**src/rtl/param_regfile_if.sv**
```systemverilog
// Bus interface for param_regfile: read ports, write port, bulk-clear handshake
// and scoreboard set/status. The master modport belongs to the client and the
// slave modport belongs to the register file.
interface param_regfile_if #(
  parameter int WIDTH = 16,
  parameter int DEPTH = 16
);
  localparam int AW = $clog2(DEPTH);

  logic [AW-1:0]    rd_addr1;
  logic [AW-1:0]    rd_addr2;
  logic [WIDTH-1:0] rd_data1;
  logic [WIDTH-1:0] rd_data2;
  logic             wr_en;
  logic [AW-1:0]    wr_addr;
  logic [WIDTH-1:0] wr_data;
  logic             clr_req;
  logic             clr_busy;
  logic             clr_done;
  logic             sb_set;
  logic [AW-1:0]    sb_set_addr;
  logic             sb_pend1;
  logic             sb_pend2;

  modport master (
    output rd_addr1, rd_addr2, wr_en, wr_addr, wr_data, clr_req, sb_set, sb_set_addr,
    input  rd_data1, rd_data2, clr_busy, clr_done, sb_pend1, sb_pend2
  );

  modport slave (
    input  rd_addr1, rd_addr2, wr_en, wr_addr, wr_data, clr_req, sb_set, sb_set_addr,
    output rd_data1, rd_data2, clr_busy, clr_done, sb_pend1, sb_pend2
  );
endinterface

```
**src/rtl/param_regfile.sv**
```systemverilog
// param_regfile: two-read / one-write register file with a per-register pending
// scoreboard and a sequential bulk-clear engine (IDLE -> CLEAR -> DONE).
// Register 0 is hardwired to zero and can never be marked pending.
// Optional macro REGFILE_BYPASS_EN forwards a same-cycle qualifying write to
// the read ports and reports that register as not pending.
module param_regfile #(
  parameter int WIDTH = 16,
  parameter int DEPTH = 16
) (
  input logic           clk,
  input logic           rst,
  param_regfile_if.slave bus
);
  localparam int AW = $clog2(DEPTH);

  typedef enum logic [1:0] {IDLE, CLEAR, DONE} state_t;

  state_t           r_state;
  state_t           w_next;
  logic [AW-1:0]    r_idx;
  logic [WIDTH-1:0] r_mem [DEPTH];
  logic [DEPTH-1:0] r_sb;

  logic             w_idle;
  logic             w_start;
  logic             w_wr_ok;
  logic             w_sb_ok;
  logic             w_last;
  logic [WIDTH-1:0] w_raw1;
  logic [WIDTH-1:0] w_raw2;

  assign w_idle  = (r_state == IDLE);
  assign w_start = w_idle && bus.clr_req;
  assign w_wr_ok = w_idle && bus.wr_en && (bus.wr_addr != '0);
  assign w_sb_ok = w_idle && bus.sb_set && (bus.sb_set_addr != '0);
  assign w_last  = (r_idx == AW'(DEPTH - 1));

  // FSM state register
  always_ff @(posedge clk) begin
    if (!rst) r_state <= IDLE;
    else      r_state <= w_next;
  end

  // FSM next-state logic
  always_comb begin
    w_next = r_state;
    unique case (r_state)
      IDLE:    if (bus.clr_req) w_next = CLEAR;
      CLEAR:   if (w_last)      w_next = DONE;
      DONE:    w_next = IDLE;
      default: w_next = IDLE;
    endcase
  end

  // FSM outputs
  always_comb begin
    bus.clr_busy = (r_state != IDLE);
    bus.clr_done = (r_state == DONE);
  end

  // Clear index: starts at 1 so register 0 is never touched
  always_ff @(posedge clk) begin
    if (!rst)                  r_idx <= '0;
    else if (w_start)          r_idx <= AW'(1);
    else if (r_state == CLEAR) r_idx <= r_idx + AW'(1);
  end

  // Storage: client write first, then clear engine; in IDLE both cannot coincide
  always_ff @(posedge clk) begin
    if (!rst) begin
      for (int unsigned i = 0; i < DEPTH; i++) r_mem[i] <= '0;
    end else begin
      if (w_wr_ok)            r_mem[bus.wr_addr] <= bus.wr_data;
      if (r_state == CLEAR)   r_mem[r_idx]       <= '0;
    end
  end

  // Scoreboard: clear-start wipes all bits; otherwise write clears and set wins
  always_ff @(posedge clk) begin
    if (!rst) begin
      r_sb <= '0;
    end else if (w_start) begin
      r_sb <= '0;
    end else begin
      if (w_wr_ok) r_sb[bus.wr_addr]     <= 1'b0;
      if (w_sb_ok) r_sb[bus.sb_set_addr] <= 1'b1;
    end
  end

  // Combinational read of stored contents, register 0 forced to zero
  always_comb begin
    w_raw1 = (bus.rd_addr1 == '0) ? '0 : r_mem[bus.rd_addr1];
    w_raw2 = (bus.rd_addr2 == '0) ? '0 : r_mem[bus.rd_addr2];
  end

`ifdef REGFILE_BYPASS_EN
  // Read ports with write forwarding
  always_comb begin
    bus.rd_data1 = w_raw1;
    bus.rd_data2 = w_raw2;
    bus.sb_pend1 = r_sb[bus.rd_addr1];
    bus.sb_pend2 = r_sb[bus.rd_addr2];
    if (w_wr_ok && (bus.rd_addr1 == bus.wr_addr)) begin
      bus.rd_data1 = bus.wr_data;
      bus.sb_pend1 = 1'b0;
    end
    if (w_wr_ok && (bus.rd_addr2 == bus.wr_addr)) begin
      bus.rd_data2 = bus.wr_data;
      bus.sb_pend2 = 1'b0;
    end
  end
`else
  // Read ports return stored contents and raw scoreboard bits
  always_comb begin
    bus.rd_data1 = w_raw1;
    bus.rd_data2 = w_raw2;
    bus.sb_pend1 = r_sb[bus.rd_addr1];
    bus.sb_pend2 = r_sb[bus.rd_addr2];
  end
`endif

endmodule
```
**src/flat_wrapper.sv**
```systemverilog
// flat-port wrapper written by rule: the top's interface ports become plain ports
module param_regfile_flat 
#(
  parameter int WIDTH = 16,
  parameter int DEPTH = 16
)
  (clk, rst, bus_rd_addr1, bus_rd_addr2, bus_wr_en, bus_wr_addr, bus_wr_data, bus_clr_req, bus_sb_set, bus_sb_set_addr, bus_rd_data1, bus_rd_data2, bus_clr_busy, bus_clr_done, bus_sb_pend1, bus_sb_pend2);
  param_regfile_if #(.WIDTH(WIDTH), .DEPTH(DEPTH)) bus_i ();
  input logic clk;
  input logic rst;
  input wire logic [$bits(bus_i.rd_addr1)-1:0] bus_rd_addr1;
  input wire logic [$bits(bus_i.rd_addr2)-1:0] bus_rd_addr2;
  input wire logic [$bits(bus_i.wr_en)-1:0] bus_wr_en;
  input wire logic [$bits(bus_i.wr_addr)-1:0] bus_wr_addr;
  input wire logic [$bits(bus_i.wr_data)-1:0] bus_wr_data;
  input wire logic [$bits(bus_i.clr_req)-1:0] bus_clr_req;
  input wire logic [$bits(bus_i.sb_set)-1:0] bus_sb_set;
  input wire logic [$bits(bus_i.sb_set_addr)-1:0] bus_sb_set_addr;
  output wire logic [$bits(bus_i.rd_data1)-1:0] bus_rd_data1;
  output wire logic [$bits(bus_i.rd_data2)-1:0] bus_rd_data2;
  output wire logic [$bits(bus_i.clr_busy)-1:0] bus_clr_busy;
  output wire logic [$bits(bus_i.clr_done)-1:0] bus_clr_done;
  output wire logic [$bits(bus_i.sb_pend1)-1:0] bus_sb_pend1;
  output wire logic [$bits(bus_i.sb_pend2)-1:0] bus_sb_pend2;
  assign bus_i.rd_addr1 = bus_rd_addr1;
  assign bus_i.rd_addr2 = bus_rd_addr2;
  assign bus_i.wr_en = bus_wr_en;
  assign bus_i.wr_addr = bus_wr_addr;
  assign bus_i.wr_data = bus_wr_data;
  assign bus_i.clr_req = bus_clr_req;
  assign bus_i.sb_set = bus_sb_set;
  assign bus_i.sb_set_addr = bus_sb_set_addr;
  assign bus_rd_data1 = bus_i.rd_data1;
  assign bus_rd_data2 = bus_i.rd_data2;
  assign bus_clr_busy = bus_i.clr_busy;
  assign bus_clr_done = bus_i.clr_done;
  assign bus_sb_pend1 = bus_i.sb_pend1;
  assign bus_sb_pend2 = bus_i.sb_pend2;
  param_regfile #(.WIDTH(WIDTH), .DEPTH(DEPTH)) u_core (.clk(clk), .rst(rst), .bus(bus_i));
endmodule
```
**config.mk**
```make
export PLATFORM = asap7
export DESIGN_NAME = param_regfile_flat
export DESIGN_NICKNAME = d
export VERILOG_FILES = /design/src/rtl/param_regfile_if.sv /design/src/rtl/param_regfile.sv /design/src/flat_wrapper.sv
export SDC_FILE = /design/constraint.sdc
export NUM_CORES = 1
export LEC_CHECK = 0
export ABC_AREA = 1
export BUFFER_PORTS_ARGS = -buffer_cell BUFx2_ASAP7_75t_R
export CAP_MARGIN = 20
export CORE_MARGIN = 1.2
export CORE_UTILIZATION = 30
export CORNER = BC
export DETAILED_ROUTE_END_ITERATION = 10
export PLACE_DENSITY_LB_ADDON = 0.05
export SETUP_SLACK_MARGIN = 10.0
export SYNTH_ARGS = -nofsm -noshare
export SYNTH_HDL_FRONTEND = slang
export SYNTH_SLANG_ARGS = --single-unit
```
**constraint.sdc**
```tcl
# times in ps, capacitances in fF
create_clock -name clk -period 200 [get_ports clk]
set_input_delay 0 -clock clk [delete_from_list [all_inputs] [get_ports clk]]
set_output_delay 0 -clock clk [all_outputs]
set_load 0.5 [all_outputs]
```
Word-level counts from Yosys, hierarchy flattened
Memory sizes are Yosys's and may differ from the RTL's.
Index checks and enable logic that the tools add are counted.
{"block": "classes", "shifts": 0, "n_div": 0, "addsub": 1, "order_cmp": 6, "n_mul": 0, "bitwise_logic": 4, "eq_ne": 5, "n_reduce_logical": 18, "muxes": 32}
{"operator": "$mux W16", "count": 8}
{"operator": "$reduce_or A16 Y1", "count": 2}
{"operator": "$lt A4 B5 Y1 const B", "count": 4}
{"operator": "$and A16 B16 Y16", "count": 1}
{"operator": "$not A16 Y16", "count": 1}
{"operator": "$or A16 B16 Y16", "count": 1}
{"operator": "$mux W1", "count": 15}
{"operator": "$bmux W1 S4", "count": 2}
{"operator": "$demux W1 S4", "count": 2}
{"operator": "$ge A4 B1 Y1 const B", "count": 2}
{"operator": "$logic_not A4 Y1", "count": 2}
{"operator": "$mux W4", "count": 2}
{"operator": "$reduce_bool A4 Y1", "count": 2}
{"operator": "$logic_and A1 B1 Y1", "count": 7}
{"operator": "$add A4 B1 Y4 const B", "count": 1}
{"operator": "$eq A4 B4 Y1 const B", "count": 1}
{"operator": "$mux W2", "count": 2}
{"operator": "$pmux W2 S2", "count": 1}
{"operator": "$reduce_bool A2 Y1", "count": 2}
{"operator": "$eq A2 B1 Y1 const B", "count": 1}
{"operator": "$eq A2 B2 Y1 const B", "count": 1}
{"operator": "$logic_not A2 Y1", "count": 1}
{"operator": "$ne A2 B1 Y1 const B", "count": 1}
{"operator": "$ne A2 B2 Y1 const B", "count": 1}
{"operator": "3 further kinds", "count": 3}
{"block": "word_totals", "ram_bits": 256, "out_inout_bits": 36, "memories": 1, "register_bits": 22, "inputBits": 37, "wordCells": 71, "mem_bits_ro": 0, "latch_bits": 0}
{"memory": "u_core.r_mem", "depth": 16, "word_bits": 16, "read_ports": 2, "rd_clocked_by_memory_dff": 0, "write_ports": 16, "line_no": "param_regfile.sv:21", "text": "logic [WIDTH-1:0] r_mem [DEPTH];"}

Logic depth before layout (Yosys ltp)
Gate-level depths: netlist of the first run.
{"block": "depth", "word_depth": 11, "depth_mapped": 11}

Worst setup path before layout of the first run
Ideal clock, no wire load.
{"block": "synth_path", "path_kind": "reg2reg", "start": "register u_core.r_state[0]", "end": "memory u_core.r_mem[0][10]", "path_stages_with_launch": 12, "required_ps": 184.7, "setup_time_ps": 15.3, "n_path_buf": 3, "arrival_time_ps": 217.7, "path_slack_ps": -33.0, "cell_sequence": "DFFHQNx1 INVx2 NAND3x2 BUFx6f NOR2x1 NOR2x1 NAND2x1 NOR2x1 AO21x1 BUFx3 BUFx6f NOR2x2"}
{"element": "start, declared", "line_no": "param_regfile.sv:18", "text": "state_t r_state;"}
{"element": "start signal, assigned", "line_no": "param_regfile.sv:41", "text": "else r_state <= w_next;"}
{"element": "end, declared", "line_no": "param_regfile.sv:21"}

==> impl_metrics.json, run 1 <==
{
  "gr-total-overflow": 0,
  "syn_inst": 2005,
  "path_class": "reg -> reg",
  "cap_violations": 0,
  "cts_root_buffer": "BUFx8",
  "drive_gt1_share_pct": 36.6,
  "hold_viol": 0,
  "drv_slew": 0,
  "status": "finished with violations",
  "critPathSlowestCell": "DFFHQNx1",
  "vdd_drop_max_mv": 7.09,
  "portBuffers": 72,
  "drc_errors": 0,
  "whs_path_depth": 7,
  "total_power_mw": 5.81,
  "dp.final_hpwl_mm": 6.48,
  "cts_sinks": 277,
  "routedWlPerCell_um": 3.38,
  "layout.cells.non_filler": 2688,
  "clock_skew_ps": 5.65,
  "crit_buf_inv": 4,
  "cp_top_family": "simple AND/OR/NAND/NOR gates",
  "start_util_pct": 30.3,
  "synthesis.nets": 2042,
  "tightestPinTransition_ps": 121,
  "drtIter0Drc": 296,
  "fmax_mhz": 4350,
  "clk_pin_slew_ps": 14,
  "h-tree-depth": 1,
  "synth_cell_types": 28,
  "relSlewSlack_pct": 62.1,
  "post-route-min-period_ps": 230,
  "layout_commonest_cell": "AO21x1",
  "worstSetupPathDepth": 11,
  "first_pass_iters": 4,
  "setup_ws_ps": -29.7,
  "critPathRequiredTime_ps": 265,
  "antenna_left": 0,
  "io_pins": 73,
  "layout.nets": 2443,
  "cp_cell_sequence": "BUFx3 > INVx2 > NOR2x2 > NAND3x1 > NAND2x2 > NAND2x1 > NOR2x2 > BUFx6f > BUFx12f > NAND3x2 > OAI21x1",
  "cts_buffer_depth": 3,
  "cts_buffers": 19,
  "synth-seq-area-share_pct": 30.6,
  "cp-end-kind": "flip-flop",
  "hp-start": "bus_wr_data[4]",
  "worstSkewPairLatency_ps": 68,
  "final_cell_mix": "507 x AO21x1, 296 x OAI21x1, 274 x DFFHQNx1",
  "num_vias": 21300,
  "dieWidth_um": 32.1,
  "ys_ff_latch": 277,
  "die_y_um": 32.1,
  "fin_tns_setup_ps": -5476,
  "p_leak_nw": 225,
  "rsz0062_at_grt": "true",
  "violations": "setup timing",
  "gp_congestion": 0.569,
  "critPathLaunchType": "flip-flop",
  "setup_viol": 277,
  "period_share_pct": 115,
  "dpl.cell_count": 2419,
  "track_usage_pct": 10.3,
  "r2r-start": "u_core.r_state[1]$_SDFFE_PN0P_",
  "synth_top_area_share_pct": 30.6,
  "crit_path_max_fanout": 8,
  "grt_first_pass_wirelength_mm": 12.8,
  "routed_via_density": 7.93,
  "grt_pass1_vias": 19000,
  "power_density_nw_per_um2": 17200,
  "r2r_setup_slack_ps": -30,
  "syn2layout_area_growth_pct": 27.9,
  "yosysWarnings": 1,
  "crit_path_frequent_cell": "NOR2x2",
  "die_area_um2": 1030,
  "crit_path_max_incr_delay_ps": 38,
  "drt_wl_total_mm": 9.09,
  "avgSynthCellArea_um2": 0.132,
  "crit_path_start": "u_core.r_state[1]$_SDFFE_PN0P_",
  "synth.area.top_cells": "DFFHQNx1 31%, AO21x1 17%, NAND3x1 16%, OAI21x1 13%, AOI21x1 6.0%",
  "syn_area_um2": 264,
  "hold_path.class": "in -> reg",
  "cts_tree": "built",
  "core-area_um2": 871,
  "synth_top_cell_by_area": "DFFHQNx1",
  "cp.arrival_ps": 295,
  "antenna_cells": 0,
  "ff2ff_path_depth": 11,
  "rows": 109,
  "grt_max_degree": 50
}
## layout make-up
class,count,area [µm²]
fillers,4262,533
multi-input cells,1488,178
flip-flops and latches,277,80.8
repair buffers,584,62.0
well taps,273,7.96
clock buffers,27,7.06
inverters,36,1.79
clock inverters,3,0.277
## through the flow
stage	worst slack, ps	util, %	cell area [µm²]	hold slack (ps)
floorplan	-21.8	-	274	7.20
global placement	-44.3	34.0	296	21.6
detailed placement	-43.4	34.0	296	21.8
CTS	-24.1	37.4	326	0.653
global route	-38.3	38.8	338	4.37
finish	-29.7	38.8	338	7.00
## worst min-delay path, stage by stage
cell	delay, ps
BUFx2	11
BUFx2	12
BUFx2	12
AND2x2	17
BUFx3	18
NAND3x2	11
OAI21x1	5
## layer usage
metal / up-vias / routed length, µm / track usage (%)
M2: 12500 / 3910 / 25.5
M5: 0 / 173 / 1.35
M3: 926 / 4550 / 21.7
M6: 0 / 0 / 0
M7: - / 0 / 0
M4: 89 / 449 / 1.17
M1: 7810 / - / -
## power by group
part / internal (mW) / switching (mW)
sequential: 2.17 / 0.0432
clock: 0.991 / 0.835
combinational: 0.746 / 1.03
total: 3.90 / 1.91
## cell usage after synthesis
master / n
AND2x2: 69
AND3x1: 14
AND4x1: 1
AO21x1: 508
AO31x2: 1
AO32x1: 1
AOI21x1: 137
AOI221x1: 1
BUFx2: 130
BUFx3: 32
BUFx4: 1
BUFx4f: 23
BUFx5: 2
BUFx6f: 16
DFFHQNx1: 277
INVx1: 30
INVx2: 6
NAND2x1: 74
NAND2x2: 4
NAND3x1: 258
NAND3x2: 1
NOR2x1: 48
NOR2x2: 11
OA21x2: 50
OAI21x1: 296
OR3x1: 2
OR5x1: 11
XOR2x2: 1
## sequential cells by signal, summed over array words and instances, names as in the netlist
register	count
u_core.r_sb	15
u_core.r_state	2
u_core.r_idx	4
u_core.r_mem	256
## what timing repair did
item                                   CTS  global route
endpoints found under the hold margin  261             1
resized for setup                      101            97
pin swaps                              112            79
cloned                                   6             2
setup buffers                           82            52
setup endpoints to repair              290           295
hold buffers                            99             1
## logic make-up after synthesis
logic type / synth area share, %
DFF: 30.6
buffers and inverters: 7.30
AOI/OAI and AO/OA: 38.1
xor gates and xnor gates: 0.0607
and+or+nand+nor: 24.0
## worst paths after layout
kind | endpoint
worst max-delay path | u_core.r_mem[1][13]$_SDFFCE_PN0P_
worst min-delay path | u_core.r_mem[15][4]$_SDFFCE_PN0P_
worst max register to register | u_core.r_mem[1][13]$_SDFFCE_PN0P_
worst min register to register | u_core.r_mem[12][14]$_SDFFCE_PN0P_
No activity file was read; power rests on OpenSTA's default activity.
==> run 2: changes to the inputs <==
CORE_UTILIZATION = 45   (was 30)
==> run 2 against run 1 <==
The run still ends with setup timing unresolved. Critical path depth decreased by 1. Register-to-register slack got worse by 6 ps. Die area decreased by 31%. Sequential share of layout area increased by 0.89 points. First-iteration DRC count increased by 14%. Total power increased by 0.11%. Non-clock buffer count decreased by 40. Maximum frequency decreased by 2.4%. Routed wire length decreased by 11%. Global-route usage increased by 3.0 points. Flip-flop and latch count unchanged. Final cell count decreased by 4.8%. Critical path type unchanged. Critical endpoint is now u_core.r_mem[1][11]$_SDFFCE_PN0P_. Largest power group unchanged.
==> impl_metrics.json, run 2 (same netlist as run 1, synthesis figures left out) <==
{
  "io_pins": 73,
  "grt_max_degree": 48,
  "syn2layout_area_growth_pct": 23.3,
  "path_class": "reg -> reg",
  "setup_viol": 276,
  "clock_skew_ps": 7.45,
  "fmax_mhz": 4250,
  "num_vias": 21500,
  "cts_tree": "built",
  "dieWidth_um": 26.6,
  "cp.arrival_ps": 297,
  "routedWlPerCell_um": 3.15,
  "r2r-start": "u_core.r_state[1]$_SDFFE_PN0P_",
  "r2r_setup_slack_ps": -35,
  "setup_ws_ps": -35.3,
  "vdd_drop_max_mv": 6.58,
  "hold_path.class": "in -> reg",
  "drc_errors": 0,
  "period_share_pct": 118,
  "cts_sinks": 277,
  "drtIter0Drc": 338,
  "final_cell_mix": "507 x AO21x1, 296 x OAI21x1, 276 x DFFHQNx1",
  "clk_pin_slew_ps": 14,
  "whs_endpoint": "u_core.r_sb[8]$_SDFF_PP0_",
  "whs_ps": 3.29,
  "first_pass_iters": 4,
  "routed_via_density": 8.39,
  "largest-register": "u_core.r_mem",
  "cap_violations": 0,
  "largest_reg_flops": 256,
  "rows": 89,
  "crit_path_max_fanout": 10,
  "core-area_um2": 580,
  "grt_pass1_vias": 18800,
  "cp-end-kind": "flip-flop",
  "die_y_um": 26.6,
  "die_area_um2": 709,
  "drt_wl_total_mm": 8.07,
  "final.fill_count": 3009,
  "status": "finished with violations",
  "dp.final_hpwl_mm": 5.54,
  "post-route-min-period_ps": 235,
  "gr-total-overflow": 0,
  "hp-start": "bus_sb_set",
  "violations": "setup timing",
  "drv_slew": 0,
  "hold_viol": 0,
  "grt_first_pass_wirelength_mm": 11.6,
  "gp_congestion": 0.597,
  "portBuffers": 72,
  "layout.nets": 2405,
  "cts_buffers": 18,
  "cts_buffer_depth": 3,
  "whs_path_depth": 7,
  "antenna_cells": 0,
  "h-tree-depth": 1,
  "rsz0062_at_grt": "true",
  "track_usage_pct": 13.3,
  "ff2ff_path_depth": 10,
  "tightestPinTransition_ps": 118,
  "p_leak_nw": 217,
  "r2r-end": "u_core.r_mem[1][11]$_SDFFCE_PN0P_",
  "critPathLaunchType": "flip-flop",
  "cts_root_buffer": "BUFx8",
  "final_util_pct": 56.2,
  "relSlewSlack_pct": 63.2,
  "top_regs": "u_core.r_mem: 256 flops, u_core.r_sb: 15 flops, u_core.r_idx: 4 flops",
  "power_density_nw_per_um2": 17900,
  "start_util_pct": 45.5,
  "layout_commonest_cell": "AO21x1",
  "critPathRequiredTime_ps": 262,
  "antenna_left": 0,
  "fin_tns_setup_ps": -6847,
  "worstSkewPairLatency_ps": 69,
  "drive_gt1_share_pct": 34.0
}
## run 2: per-stage QoR
step | std cells | cell area, µm² | setup WS, ps | power, mW
finish | 2558 | 326 | -35.3 | 5.82
global route | 2558 | 326 | -39.7 | 5.94
CTS | 2516 | 316 | -30.0 | 5.75
detailed placement | 2289 | 290 | -29.6 | 3.73
global placement | 2289 | 290 | -30.1 | 3.73
floorplan | 2005 | 274 | -21.8 | 3.42
## run 2: repair_timing
item | in CTS | in global routing
gates cloned | 9 | 5
setup buffers | 95 | 36
setup endpoints to repair | 290 | 295
pin swaps | 87 | 87
resized for setup | 55 | 84
endpoints found under the hold margin | 260 | 11
hold buffers | 91 | 1
## run 2: routing by layer
layer / vias to the layer above / wire [µm] / global-route usage, %
M4: 130 / 797 / 2.32
M1: 7769 / - / -
M3: 1339 / 4050 / 28.3
M7: - / 0 / 0
M6: 0 / 0 / 0
M2: 12200 / 3060 / 31.7
M5: 0 / 150 / 1.92
## run 2: final cells by class
cell class              count  area (µm²)  area share, %
flip-flops and latches    277        80.8           24.8
inverters                  36        1.82          0.560
repair buffers            544        55.6           17.1
clock inverters             2       0.394          0.121
clock buffers              30        8.03           2.47
multi-input cells        1491         174           53.4
well taps                 178        5.19           1.59
## run 2: worst max path at each step
stage	endpoint	cells after the start	start	slack, ps
after floorplan	u_core.r_mem[11][10]$_SDFFCE_PN0P_	10	u_core.r_state[0]$_SDFFE_PN0P_	-22
after global placement	u_core.r_mem[3][14]$_SDFFCE_PN0P_	10	u_core.r_state[1]$_SDFFE_PN0P_	-30
after detailed placement	u_core.r_mem[3][14]$_SDFFCE_PN0P_	10	u_core.r_state[1]$_SDFFE_PN0P_	-30
after CTS	u_core.r_mem[1][5]$_SDFFCE_PN0P_	11	u_core.r_state[1]$_SDFFE_PN0P_	-30
after global routing	u_core.r_mem[6][12]$_SDFFCE_PN0P_	12	u_core.r_state[0]$_SDFFE_PN0P_	-40
final	u_core.r_mem[1][11]$_SDFFCE_PN0P_	10	u_core.r_state[1]$_SDFFE_PN0P_	-35
## run 2: critical path: stages (launching register included)
cell and delay [ps]:
DFFHQNx1 41, BUFx6f 19, INVx4 6, NOR2x2 13, NAND3x1 21, NAND2x2 15
NAND2x1 27, NOR2x2 26, BUFx6f 25, NAND3x1 16, OAI21x1 10
## run 2: power by group
| part | switching [mW] | total (mW) | internal, mW | leakage (nW) |
|---|---|---|---|---|
| registers | 0.0416 | 2.20 | 2.16 | 45.7 |
| logic | 0.973 | 1.65 | 0.673 | 163 |
| clock network | 0.831 | 1.97 | 1.14 | 8.13 |
| total | 1.85 | 5.82 | 3.97 | 217 |
==> run 3: changes to the inputs <==
CELL_PAD_IN_SITES_DETAIL_PLACEMENT = 2   (was default)
CELL_PAD_IN_SITES_GLOBAL_PLACEMENT = 2   (was default)
CORE_UTILIZATION = 38   (was 45)
==> run 3 against run 2 <==
The run still ends with setup timing unresolved. Via count is essentially flat. First-iteration DRC count fell by 18%. Final cell count up 1.8%. Sequential power is essentially flat. Final area rose by 3.3%. Hold slack better by 4.2 ps. Global-route usage is 0.50 points lower. Maximum frequency fell by 2.2%. Routed wire length rose by 15%. Total power fell by 3.9%.
==> impl_metrics.json, run 3 (same netlist as run 1, synthesis figures left out) <==
{
  "status": "finished with violations",
  "violations": "setup timing",
  "cts_sinks": 277,
  "final_cell_mix": "507 x AO21x1, 296 x OAI21x1, 274 x DFFHQNx1",
  "die_y_um": 28.8,
  "largest_reg_flops": 256,
  "core-area_um2": 689,
  "clk_pin_slew_ps": 15,
  "top_regs": "u_core.r_mem: 256 flops, u_core.r_sb: 15 flops, u_core.r_idx: 4 flops",
  "drt_wl_total_mm": 9.29,
  "track_usage_pct": 12.8,
  "crit_buf_inv": 5,
  "cts_root_buffer": "BUFx8",
  "layout.nets": 2390,
  "dp.final_hpwl_mm": 6.13,
  "fmax_mhz": 4160,
  "start_util_pct": 38.4,
  "dieWidth_um": 28.8,
  "crit_path_max_incr_delay_ps": 47,
  "drc_errors": 0,
  "gp_congestion": 0.574,
  "critPathSlowestCell": "DFFHQNx2",
  "wl_m2_mm": 3.71,
  "hold_path.class": "in -> reg",
  "period_share_pct": 120,
  "m3WireLength_mm": 4.98,
  "setup_viol": 272,
  "io_pins": 73,
  "gr-total-overflow": 0,
  "drtIter0Drc": 278,
  "critPathRequiredTime_ps": 253,
  "portBuffers": 72,
  "path_class": "reg -> reg",
  "num_vias": 21500,
  "die_area_um2": 827,
  "rows": 97,
  "fin_tns_setup_ps": -8156,
  "first_pass_iters": 4,
  "clock_skew_ps": 6.39,
  "cts_tree": "built",
  "tightestPinTransition_ps": 188,
  "power_density_nw_per_um2": 16600,
  "dr_wl_m4_um": 470,
  "drv_slew": 0,
  "antenna_cells": 0,
  "grt_max_degree": 136,
  "ff2ff_path_depth": 11,
  "rsz0062_at_grt": "true",
  "worstSkewPairLatency_ps": 68,
  "relSlewSlack_pct": 41.3,
  "hp-start": "bus_wr_addr[3]",
  "dpl.cell_count": 2341,
  "critPathLaunchType": "flip-flop",
  "antenna_left": 0,
  "dp_slack_ps": -32.8,
  "largest-register": "u_core.r_mem",
  "worstSetupPathDepth": 11,
  "grt_pass1_vias": 19800,
  "r2r-start": "u_core.r_state[0]$_SDFFE_PN0P_",
  "crit_path_max_fanout": 6,
  "hold_viol": 0,
  "p_leak_nw": 225,
  "syn2layout_area_growth_pct": 27.4,
  "cp_top_family": "buffers and inverters",
  "routed_via_density": 8.25,
  "h-tree-depth": 1,
  "cts_buffers": 17,
  "cp-end-kind": "flip-flop",
  "drive_gt1_share_pct": 36.3,
  "cap_violations": 0,
  "grt_first_pass_wirelength_mm": 12.9,
  "routedWlPerCell_um": 3.57,
  "vdd_drop_max_mv": 6.01,
  "setup_ws_ps": -40.5,
  "crit_path_start": "u_core.r_state[0]$_SDFFE_PN0P_",
  "cp.arrival_ps": 294,
  "layout_commonest_cell": "AO21x1",
  "post-route-min-period_ps": 240,
  "cp_cell_sequence": "INVx3 > NAND3x2 > INVx3 > NAND2x2 > NAND2x2 > BUFx6f > BUFx6f > NAND2x2 > OAI21x1 > BUFx6f > OAI21x1",
  "layout.cells.non_filler": 2603,
  "cts_buffer_depth": 3,
  "whs_path_depth": 7
}
run 3: changes by cell type in the layout (fill, tap and decap cells not counted), moves of 4 or more:
cell     delta
BUFx12      -4
BUFx12f    +24
BUFx2       -5
BUFx3      -17
BUFx6f     -21
INVx3       +4
NAND2x1     -8
NAND2x2     +7
NAND3x1    -59
NAND3x2    +59
run 3: final timing paths:
path	endpoint	slack, ps
worst min register to register	u_core.r_mem[8][6]$_SDFFCE_PN0P_	37
worst min-delay path	u_core.r_sb[7]$_SDFF_PP0_	8
worst max-delay path	u_core.r_mem[8][12]$_SDFFCE_PN0P_	-40
worst max register to register	u_core.r_mem[8][12]$_SDFFCE_PN0P_	-40
run 3: area by class of cell:
type	count	area, µm²
Tap cell	243	7.09
Sequential cell	277	80.8
Timing Repair Buffer	533	59.4
Clock inverter	4	0.292
Inverter	36	1.82
Multi-Input combinational cell	1488	182
Clock buffer	22	5.58
Fill cell	4272	352
run 3: repair_timing:
| action | 4_1_cts | 5_1_grt |
|---|---|---|
| pin swaps | 100 | 73 |
| cloned | 8 | 11 |
| setup buffers | 78 | 52 |
| hold buffers | 90 | 0 |
| gates resized for setup | 143 | 126 |
| endpoints found under the hold margin | 260 | 0 |
| endpoints found under the setup margin | 295 | 303 |
run 3: worst register-to-register path, stage by stage, from the launching register on:
cell and delay (ps):
DFFHQNx2 47, INVx3 12, NAND3x2 20, INVx3 15
NAND2x2 14, NAND2x2 12, BUFx6f 18, BUFx6f 13
NAND2x2 12, OAI21x1 21, BUFx6f 23, OAI21x1 18
run 3: where the power goes:
part,internal (mW),total (mW),switching [mW]
combinational,0.744,1.81,1.06
clock,0.782,1.57,0.791
sequential,2.16,2.21,0.0442
total,3.69,5.59,1.90
run 3: through the flow:
step                      utilization, %  hold WS (ps)  cell area [µm²]  power, mW
after floorplan                        -          7.20              274       3.42
after global placement              42.1          21.7              290       3.75
after detailed placement            42.1          21.7              290       3.76
after CTS                           46.6          1.09              321       5.45
after global routing                48.9          4.51              337       5.71
final                               48.9          7.54              337       5.59
run 3: routing by layer:
metal	global-route usage (%)	up-vias	share of wire, %
M7	0	-	0
M6	0	0	0
M5	1.23	0	1.4
M4	1.37	98	5.1
M3	29.3	859	54
M2	29.5	12800	40
M1	-	7677	-
